$ cat src/rtl/operand_fetch_pkg.sv
// Shared widths and index/word types for the operand fetch stage and its
// busy scoreboard.
package operand_fetch_pkg;

    localparam int DW   = 32;
    localparam int NREG = 16;
    localparam int AW   = $clog2(NREG);

    typedef logic [AW-1:0] reg_idx_t;
    typedef logic [DW-1:0] word_t;

    // True when an enabled writeback targets the given register index.
    function automatic logic idx_hit(input logic en, input reg_idx_t wr_idx,
                                     input reg_idx_t rd_idx);
        return en && (wr_idx == rd_idx);
    endfunction

endpackage

$ cat src/rtl/operand_scoreboard.sv
// Busy bit per architectural register, with three lookups that already
// account for a writeback retiring the producer in the current cycle.
module operand_scoreboard
    import operand_fetch_pkg::*;
(
    input  logic                 clk,
    input  logic                 srst,
    input  logic                 set_en,
    input  logic [AW-1:0]        set_idx,
    input  logic                 clr_en,
    input  logic [AW-1:0]        clr_idx,
    input  logic [AW-1:0]        query_a,
    input  logic [AW-1:0]        query_b,
    input  logic [AW-1:0]        query_c,
    output logic                 pending_a,
    output logic                 pending_b,
    output logic                 pending_c
);

    logic [NREG-1:0] busy_reg;
    logic [NREG-1:0] busy_next;

    // A set and a clear to the same index in one cycle leaves the bit set:
    // the newly issued producer now owns the register.
    generate
        for (genvar gi = 0; gi < NREG; gi++) begin : g_busy
            logic set_hit;
            logic clr_hit;
            assign set_hit = idx_hit(set_en, set_idx, reg_idx_t'(gi));
            assign clr_hit = idx_hit(clr_en, clr_idx, reg_idx_t'(gi));
            assign busy_next[gi] = set_hit | (busy_reg[gi] & ~clr_hit);
        end
    endgenerate

    always_ff @(posedge clk) begin
        if (srst) begin
            busy_reg <= '0;
        end else begin
            busy_reg <= busy_next;
        end
    end

    assign pending_a = busy_reg[query_a] & ~idx_hit(clr_en, clr_idx, query_a);
    assign pending_b = busy_reg[query_b] & ~idx_hit(clr_en, clr_idx, query_b);
    assign pending_c = busy_reg[query_c] & ~idx_hit(clr_en, clr_idx, query_c);

endmodule

$ cat src/rtl/operand_fetch.sv
// Decode-to-execute stage: reads operands from the register bank, bypasses
// same-cycle writeback data, stalls on RAW/WAW hazards, one output register.
module operand_fetch
    import operand_fetch_pkg::*;
(
    input  logic          CLK,
    input  logic          RST,
    input  logic          IN_VALID,
    output logic          IN_READY,
    input  logic [AW-1:0] IN_RA,
    input  logic [AW-1:0] IN_RB,
    input  logic          IN_USE_A,
    input  logic          IN_USE_B,
    input  logic [AW-1:0] IN_WC,
    input  logic          IN_WR,
    output logic [AW-1:0] RA,
    output logic [AW-1:0] RB,
    input  logic [DW-1:0] PRA,
    input  logic [DW-1:0] PRB,
    input  logic          W_RB,
    input  logic [AW-1:0] WC,
    input  logic [DW-1:0] WPC,
    output logic          OUT_VALID,
    input  logic          OUT_READY,
    output logic [DW-1:0] OUT_A,
    output logic [DW-1:0] OUT_B,
    output logic [AW-1:0] OUT_WC,
    output logic          OUT_WR
);

    logic     pending_a;
    logic     pending_b;
    logic     pending_c;
    logic     hazard;
    logic     stage_free;
    logic     fire;
    logic     bypass_a;
    logic     bypass_b;
    word_t    a_next;
    word_t    b_next;

    logic     out_valid_reg;
    word_t    out_a_reg;
    word_t    out_b_reg;
    reg_idx_t out_wc_reg;
    logic     out_wr_reg;

    assign RA = IN_RA;
    assign RB = IN_RB;

    operand_scoreboard u_scoreboard (
        .clk       (CLK),
        .srst      (RST),
        .set_en    (fire & IN_WR),
        .set_idx   (IN_WC),
        .clr_en    (W_RB),
        .clr_idx   (WC),
        .query_a   (IN_RA),
        .query_b   (IN_RB),
        .query_c   (IN_WC),
        .pending_a (pending_a),
        .pending_b (pending_b),
        .pending_c (pending_c)
    );

    assign hazard     = (IN_USE_A & pending_a) | (IN_USE_B & pending_b) | (IN_WR & pending_c);
    assign stage_free = ~out_valid_reg | OUT_READY;
    assign IN_READY   = ~hazard & stage_free;
    assign fire       = IN_VALID & IN_READY;

    // The bank commits WPC at this same edge, so PRA/PRB still show the old value.
    assign bypass_a = idx_hit(W_RB, WC, IN_RA);
    assign bypass_b = idx_hit(W_RB, WC, IN_RB);
    assign a_next   = bypass_a ? WPC : PRA;
    assign b_next   = bypass_b ? WPC : PRB;

    always_ff @(posedge CLK) begin
        if (RST) begin
            out_valid_reg <= 1'b0;
            out_a_reg     <= '0;
            out_b_reg     <= '0;
            out_wc_reg    <= '0;
            out_wr_reg    <= 1'b0;
        end else if (fire) begin
            out_valid_reg <= 1'b1;
            out_a_reg     <= a_next;
            out_b_reg     <= b_next;
            out_wc_reg    <= IN_WC;
            out_wr_reg    <= IN_WR;
        end else if (OUT_READY) begin
            out_valid_reg <= 1'b0;
        end
    end

    assign OUT_VALID = out_valid_reg;
    assign OUT_A     = out_a_reg;
    assign OUT_B     = out_b_reg;
    assign OUT_WC    = out_wc_reg;
    assign OUT_WR    = out_wr_reg;

endmodule

$ cat config.mk
export PLATFORM = asap7
export DESIGN_NAME = operand_fetch
export DESIGN_NICKNAME = d
export VERILOG_FILES = /design/src/rtl/operand_fetch_pkg.sv /design/src/rtl/operand_scoreboard.sv /design/src/rtl/operand_fetch.sv
export SDC_FILE = /design/constraint.sdc
export NUM_CORES = 1
export LEC_CHECK = 0
export BUFFER_PORTS_ARGS = -buffer_cell BUFx2_ASAP7_75t_R
export CAP_MARGIN = 30
export CORE_AREA = 1.2 1.2 16.6 16.8
export CORNER = WC
export CTS_CLUSTER_DIAMETER = 15
export DETAILED_ROUTE_END_ITERATION = 8
export DIE_AREA = 0 0 17.8 18
export SLEW_MARGIN = 10
export SYNTH_ARGS = -nofsm -noshare
export SYNTH_HDL_FRONTEND = slang
export SYNTH_HIERARCHICAL = 1
export SYNTH_MINIMUM_KEEP_SIZE = 0
export SYNTH_SLANG_ARGS = --single-unit
$ cat constraint.sdc
# times in ps, capacitances in fF
create_clock -name CLK -period 1340 [get_ports CLK]
set_input_delay 268 -clock CLK [delete_from_list [all_inputs] [get_ports CLK]]
set_output_delay 268 -clock CLK [all_outputs]
set_load 2 [all_outputs]
After elaboration in Yosys (flattened, before gate mapping)
Cells that the tools add are included.
{ "totals": {"inputBits": 120, "elab_cells": 155, "output_inout_bits": 79, "regBits": 86} }
{ "op_classes": {"bitwise": 65, "n_lt_le_gt_ge": 3, "eq_ne": 33, "n_reduce_logical": 38, "muxes": 10} }
{ "ops": {"columns": ["op", "count"], "rows": [
  ["$eq 4x4->1 const B", 16],
  ["$mux 32", 2],
  ["$logic_and 1x1->1", 35],
  ["$eq 4x3->1 const B", 8],
  ["$and 1x1->1", 25],
  ["$not 1->1", 21],
  ["$or 1x1->1", 19],
  ["$eq 4x2->1 const B", 4],
  ["$lt 4x5->1 const B", 3],
  ["$bmux 1 s4", 3],
  ["$eq 4x4->1", 3],
  ["$eq 4x1->1 const B", 2],
  ["$logic_not 4->1", 2],
  ["$mux 1", 5],
  ["$reduce_bool 2->1", 1]
]} }

Longest topological paths before layout
Gate-level depths: netlist of run 1.
{ "logic_depth": {"depth_word": 13, "depth_mapped": 14, "ltp_nobuf": 11} }

By module
The synthesis of run 1 kept the hierarchy.
{ "modules_own_cells": {"columns": ["module", "seq_area_each_um2", "cells_each", "area_per_inst_um2", "n_inst"], "rows": [
  ["operand_fetch", 20.412, 490, 58.393, 1],
  ["operand_scoreboard", 4.666, 197, 22.701, 1]
]} }

Least setup slack after synthesis of run 1
No wires, ideal clock.
{ "synth_path": {"path_type": "input to output", "start": "input IN_RB[0]", "end": "output IN_READY", "cell_stages": 9, "setup_slack_ps": 425.9, "t_required_ps": 1072.0, "arrival_time_ps": 646.1, "path_buffers": 4, "path_cell_list": "BUFx6f > BUFx12f > OA211x2 > OA33x2 > AND4x2 > AO22x1 > AOI211x1 > BUFx2 > BUFx3"} }
{ "synth_between": {"elab_chain_cells": 9, "word_cells_on_any_way": 11, "classes_between": "1 x eq/ne; 2 x mux; 7 x bitwise; 1 x reduce/logical"} }
{ "synth_rtl": {"columns": ["item", "line_no", "source"], "rows": [
  ["start, declared", "operand_fetch.sv:11", "input logic [AW-1:0] IN_RB,"],
  ["branches (longest 3 deep; another with $bmux 1 s4)", null, null],
  ["$and 1x1->1 (*)", "operand_scoreboard.sv:44", "assign pending_b = busy_reg[query_b] & ~idx_hit(clr_en, clr_idx, query_b);"],
  ["net pending_b", "operand_fetch.sv:32", "logic pending_b;"],
  ["$and 1x1->1 (*)", "operand_fetch.sv:66", "assign hazard = (IN_USE_A & pending_a) | (IN_USE_B & pending_b) | (IN_WR & pending_c);"],
  ["$or 1x1->1 (*) (2 in series)", "operand_fetch.sv:66", null],
  ["$not 1->1 (*)", "operand_fetch.sv:68", "assign IN_READY = ~hazard & stage_free;"],
  ["$and 1x1->1 (*)", "operand_fetch.sv:68", null],
  ["end, declared", "operand_fetch.sv:9", "output logic IN_READY,"]
]} }
Mark *: on every way through the listed nets, which the timed path passes. The select of a mux whose other input is x is not followed.

Worst setup path in the final report of run 1
Ends and elaborated chain as after synthesis.

==> impl_metrics.csv, run 1 <==
group,metric,value,unit
grt,grt_pass1_wl,3.36,mm
synth,yosys.cell_types.count,34,
setup_path,crit_start,"IN_RB[0]",
clock_network,path_clk_slew,46,ps
setup_path,reg2regPathDepth,11,
layout,layout_commonest_cell,"BUFx2",
route,vias,6792,
clock_network,cts_buffers,9,
route,detail_route.first_pass.iterations,3,
synth,ys_seq_elements,86,
power,ir_drop,0.519,mV
placement,dp_hpwl,1.63,mm
die,die_width,17.8,µm
sta,finClkSkew,9.52,ps
layout,fill_cells,1303,
synth,avgSynthCellArea,0.118,µm²
setup_path,r2r_end,"OUT_B[25]",
hold_path,holdCritPathClass,"register to register",
setup_path,r2r-start,"u_scoreboard/busy_reg[5]",
die,die_h,18,µm
sta,setup-tns-final,0,ps
sta,setup_ws,446,ps
route,dr_wl_m4,183,µm
setup_path,cp-endpoint,"IN_READY",
power,powerDensity,1710,nW/µm²
sta,final_max_slew_viol_count,0,
synth,syn-num-nets,807,
power,leakagePower,1090,nW
grt,grt_max_degree,52,
clock_network,cts_root_buf,"BUFx4",
hold_path,min_from,"OUT_A[19]",
sta,finalCritPeriodShare,0.667,
synth,yosysSeqAreaShare,0.309,
status,outcome,"finished clean",
layout,layout-drive-gt1-share,0.411,
sta,worst_slew_pin_slew,256,ps
sta,hold_viol,0,
setup_path,end_kind,"primary output",
route,drt-total-wl,2.25,mm
die,ioPinCount,199,
placement,io_buffers,198,
route,wl_per_cell,2.36,µm
grt,globalRoute.totalOverflow,0,
power,total_power,0.000162,W
route,avgViaCountPerCell,7.10,
sta,relSlewSlack,0.201,
clock_network,cts_setup_buffers,0,
setup_path,cp.required,1072,ps
layout,n_antenna_cell,0,
sta,rsz0062_at_grt,"false",
clock_network,cts_tree,"done",
clock_network,clk_latency,99,ps
route,drc_errors,0,
grt,track_usage,0.0825,
route,wl_m3,989,µm
placement,post-place-ws,363,ps
route,ant_nets,0,
layout,syn_to_final_growth,16.9,%
clock_network,cts_sinks,86,
placement,gp_congestion,0.552,
clock_network,clockBufferDepth,2,
synth,netlist_area,81.1,µm²
layout,final_cell_mix,"BUFx2, INVx1, DFFHQNx1, OR3x1, NAND2x1",
synth,syn_inst,687,
die,dieArea,320,µm²
synth,ys_warn_count,33,
setup_path,path_class,"input port to primary output",
route,drtIter0Drc,139,
setup_path,r2r_slack,588,ps
sta,max_freq,1.12,GHz
route,drt-m2-wl,959,µm
clock_network,holdBufCountCts,0,
run,drv_cap,0,
sta,finalCriticalPeriod,894,ps
grt,grt_pass1_vias,6261,
setup_path,startpoint_type,"input port",
clock_network,post_cts_resized,0,
die,start_util,0.344,
clock_network,htree_levels,3,
setup_path,worst-path-max-fanout,21,
sta,finalSetupViolCount,0,
setup_path,crit_arrival,626,ps
layout,final_nets,957,
die,core.rowCount,57,
die,fp.coreArea,236,µm²
where the power goes:
part	leakage, nW	switching [W]	internal, W
sequential	232	0.00000239	0.0000679
combinational	819	0.0000258	0.0000238
clock	33.4	0.0000232	0.0000177
total	1090	0.0000514	0.000109
worst min path at each step:
stage                 to  slack (ps)  cells after the start
3_5_place_dp   OUT_A[11]          85                      1
3_3_place_gp   OUT_A[27]          85                      1
5_1_grt        OUT_A[30]          89                      1
2_1_floorplan   OUT_A[0]          82                      1
4_1_cts        OUT_A[12]          86                      1
6_report       OUT_A[19]          85                      1
worst max-delay path: stages:
cell and delay [ps]:
BUFx2 68, NAND2x1 23, OA211x2 57, OA33x2 61, AND4x2 30, AO22x1 40, AOI211x1 28, BUFx2 44
cells by family after synthesis:
logic type	Yosys count	synth area share
compound gates	179	0.267
simple gates	207	0.243
buf+inv	204	0.158
xor+xnor	11	0.0223
flops	86	0.309
per-stage QoR:
step | utilization | area [µm²] | hold WS, ps | cells
2_1_floorplan | - | 81.1 | 82.5 | 687
4_1_cts | 0.402 | 94.8 | 86.0 | 956
6_report | 0.402 | 94.8 | 85.2 | 956
3_5_place_dp | 0.393 | 92.7 | 84.9 | 940
5_1_grt | 0.402 | 94.8 | 88.5 | 956
3_3_place_gp | 0.393 | 92.7 | 85.1 | 940
cell usage after synthesis, drive strengths merged:
| cell type | count | area, µm² |
|---|---|---|
| OA21 | 3 | 0.306 |
| OR2 | 4 | 0.350 |
| OR5 | 1 | 0.117 |
| OA33 | 3 | 0.437 |
| XOR2 | 5 | 0.802 |
| OA211 | 62 | 7.23 |
| AND4 | 37 | 4.26 |
| DFFHQN | 86 | 25.1 |
| OR3 | 73 | 6.39 |
| OAI21 | 1 | 0.117 |
| AO222 | 1 | 0.175 |
| BUF | 67 | 6.79 |
| AO21 | 52 | 4.55 |
| AND3 | 5 | 0.437 |
| AOI22 | 3 | 0.437 |
| AO22 | 2 | 0.262 |
| NAND2 | 63 | 5.51 |
| NAND3 | 2 | 0.321 |
| AND5 | 2 | 0.408 |
| AOI21 | 16 | 1.87 |
| AOI211 | 33 | 5.77 |
| OR4 | 13 | 1.33 |
| OA222 | 3 | 0.525 |
| NOR2 | 3 | 0.262 |
| AND2 | 4 | 0.350 |
| INV | 137 | 6.01 |
| XNOR2 | 6 | 1.01 |
per-layer routing:
metal	GRT usage	part of all wire	vias up
M4	0.0218	0.081	122
M6	0	0	0
M3	0.151	0.44	413
M1	-	-	2644
M2	0.202	0.43	3613
M5	0.0303	0.053	0
M7	0	0	-
layout make-up:
cell class	instances	area [µm²]	area share
clock inverters	5	0.685	0.00723
well taps	114	3.32	0.0351
clock buffers	11	1.43	0.0151
flip-flops and latches	86	25.1	0.264
inverters	137	6.02	0.0635
repair buffers	206	15.1	0.159
multi-input cells	397	43.2	0.456
(Power assumes the default switching activity.)
==> inputs of run 2 (changes only) <==
==> constraint.sdc (replaced) <==
# times in ps, capacitances in fF
create_clock -name CLK -period 840 [get_ports CLK]
set_input_delay 168 -clock CLK [delete_from_list [all_inputs] [get_ports CLK]]
set_output_delay 168 -clock CLK [all_outputs]
set_load 2 [all_outputs]
==> impl_metrics.csv, run 2 (synthesized netlist as in run 1, its figures left out) <==
group,metric,value,unit
route,vias,6840,
power,powerDensity,2950,nW/µm²
clock_network,htree_levels,3,
route,avgViaCountPerCell,7.13,
layout,n_antenna_cell,0,
die,die_width,17.8,µm
die,start_util,0.344,
power,ir_drop,1.19,mV
grt,grt_max_degree,65,
power,p_seq_frac,0.396,
setup_path,cp_common_cell,"BUFx2",
setup_path,cp.depth,9,
clock_network,cts_root_buf,"BUFx4",
setup_path,critical_path_buf_inv_count,3,
placement,placed_cells,944,
clock_network,cts_sinks,86,
power,internal_power,0.000201,W
route,ant_nets,0,
setup_path,crit_start,"IN_RA[0]",
status,outcome,"finished clean",
setup_path,crit_chain,"BUFx2, NAND2x1, OA211x2, OA33x2, AND4x2, AO22x1, AOI211x1, BUFx6f, BUFx2",
sta,setup-tns-final,0,ps
layout,layout-drive-gt1-share,0.413,
layout,layout_commonest_cell,"BUFx2",
clock_network,post_cts_resized,0,
die,die_h,18,µm
sta,max_freq,1.27,GHz
layout,multi_input_area,43.2,µm²
clock_network,holdBufCountCts,0,
grt,track_usage,0.0823,
layout,fill_cells,1272,
sta,finalCritPeriodShare,0.935,
sta,finClkSkew,8.31,ps
setup_path,max_stage_delay,68,ps
layout,syn_to_final_growth,18.5,%
clock_network,cts_buffers,9,
route,drt-total-wl,2.24,mm
hold_path,holdCritPathClass,"register to register",
setup_path,crit_arrival,618,ps
layout,stdcell_count,959,
sta,worst_slew_pin_slew,240,ps
grt,globalRoute.totalOverflow,0,
clock_network,clk_latency,97,ps
setup_path,end_kind,"primary output",
grt,grt_pass1_wl,3.37,mm
sta,final_max_slew_viol_count,0,
power,sw_frac_of_total,0.289,
layout,regArea,25.1,µm²
sta,finalCriticalPeriod,786,ps
setup_path,worst-path-max-fanout,33,
layout,final_nets,961,
power,p_clk_frac,0.319,
power,pwr-share-comb,0.285,
die,fp.coreArea,236,µm²
setup_path,slowest_stage,"BUFx2",
die,core.rowCount,57,
layout,finalInstanceArea,96.1,µm²
power,p_sw,0.0000819,W
placement,gp_congestion,0.543,
setup_path,startpoint_type,"input port",
die,ioPinCount,199,
route,detail_route.first_pass.iterations,3,
sta,rsz0062_at_grt,"false",
sta,hold_viol,0,
setup_path,reg2regPathDepth,11,
clock_network,path_clk_slew,42,ps
grt,grt_pass1_vias,6246,
route,drtIter0Drc,170,
route,wl_per_cell,2.33,µm
clock_network,cts_setup_buffers,0,
setup_path,cp-endpoint,"IN_READY",
setup_path,path_class,"input port to primary output",
placement,place_area,93.2,µm²
setup_path,r2r_slack,169,ps
setup_path,r2r-start,"u_scoreboard/busy_reg[5]",
placement,io_buffers,198,
sta,relSlewSlack,0.250,
die,dieArea,320,µm²
setup_path,cp.required,672,ps
setup_path,r2r_end,"OUT_B[27]",
layout,final_cell_mix,"BUFx2, INVx1, DFFHQNx1, OR3x1, NAND2x1",
power,leakagePower,1120,nW
run,drv_cap,0,
placement,dp_hpwl,1.62,mm
route,drc_errors,0,
clock_network,clockBufferDepth,2,
setup_path,path_delay_family,"compound AO/OA/AOI/OAI gates",
sta,finalSetupViolCount,0,
clock_network,cts_tree,"done",
-- run 2: power groups by stage --
stage / Clock, W / Combinational, W / Sequential [W]
floorplan: 0 / 0.0000585 / 0.000116
global placement: 0 / 0.0000812 / 0.000117
detailed placement: 0 / 0.0000811 / 0.000117
CTS: 0.0000916 / 0.0000814 / 0.000113
global route: 0.0000944 / 0.0000854 / 0.000113
finish: 0.0000906 / 0.0000807 / 0.000112
-- run 2: how the worst min path moves through the flow --
stage          startpoint        end  depth (start not counted)  slack (ps)
6_report        OUT_A[14]  OUT_A[14]                          1          85
5_1_grt         OUT_A[25]  OUT_A[25]                          1          88
4_1_cts         OUT_A[27]  OUT_A[27]                          1          86
3_5_place_dp    OUT_A[15]  OUT_A[15]                          1          85
3_3_place_gp    OUT_A[12]  OUT_A[12]                          1          85
2_1_floorplan    OUT_A[0]   OUT_A[0]                          1          82
-- run 2: final cells by class --
type	count	area share
Clock buffer	13	0.0278
Clock inverter	2	0.00243
Inverter	137	0.0627
Multi-Input combinational cell	397	0.450
Sequential cell	86	0.261
Tap cell	114	0.0346
Timing Repair Buffer	210	0.162
-- run 2: routing by layer --
| layer | GRT usage | part of all wire | vias up | routed length [µm] |
|---|---|---|---|---|
| M7 | 0 | 0 | - | 0 |
| M6 | 0 | 0 | 0 | 0 |
| M5 | 0.0295 | 0.050 | 0 | 112 |
| M4 | 0.0205 | 0.086 | 122 | 193 |
| M3 | 0.151 | 0.44 | 443 | 976 |
| M2 | 0.202 | 0.43 | 3624 | 956 |
| M1 | - | - | 2651 | - |
-- run 2: metrics by stage --
stage                     hold WS [ps]  setup slack (ps)  utilization  power [W]
after floorplan                   82.5               112            -   0.000175
after global placement            85.1              68.9        0.395   0.000198
after global routing              87.9              39.4        0.407   0.000293
after detailed placement          84.8              64.0        0.395   0.000198
after CTS                         85.9              65.2        0.407   0.000285
final                             85.0              54.4        0.407   0.000284
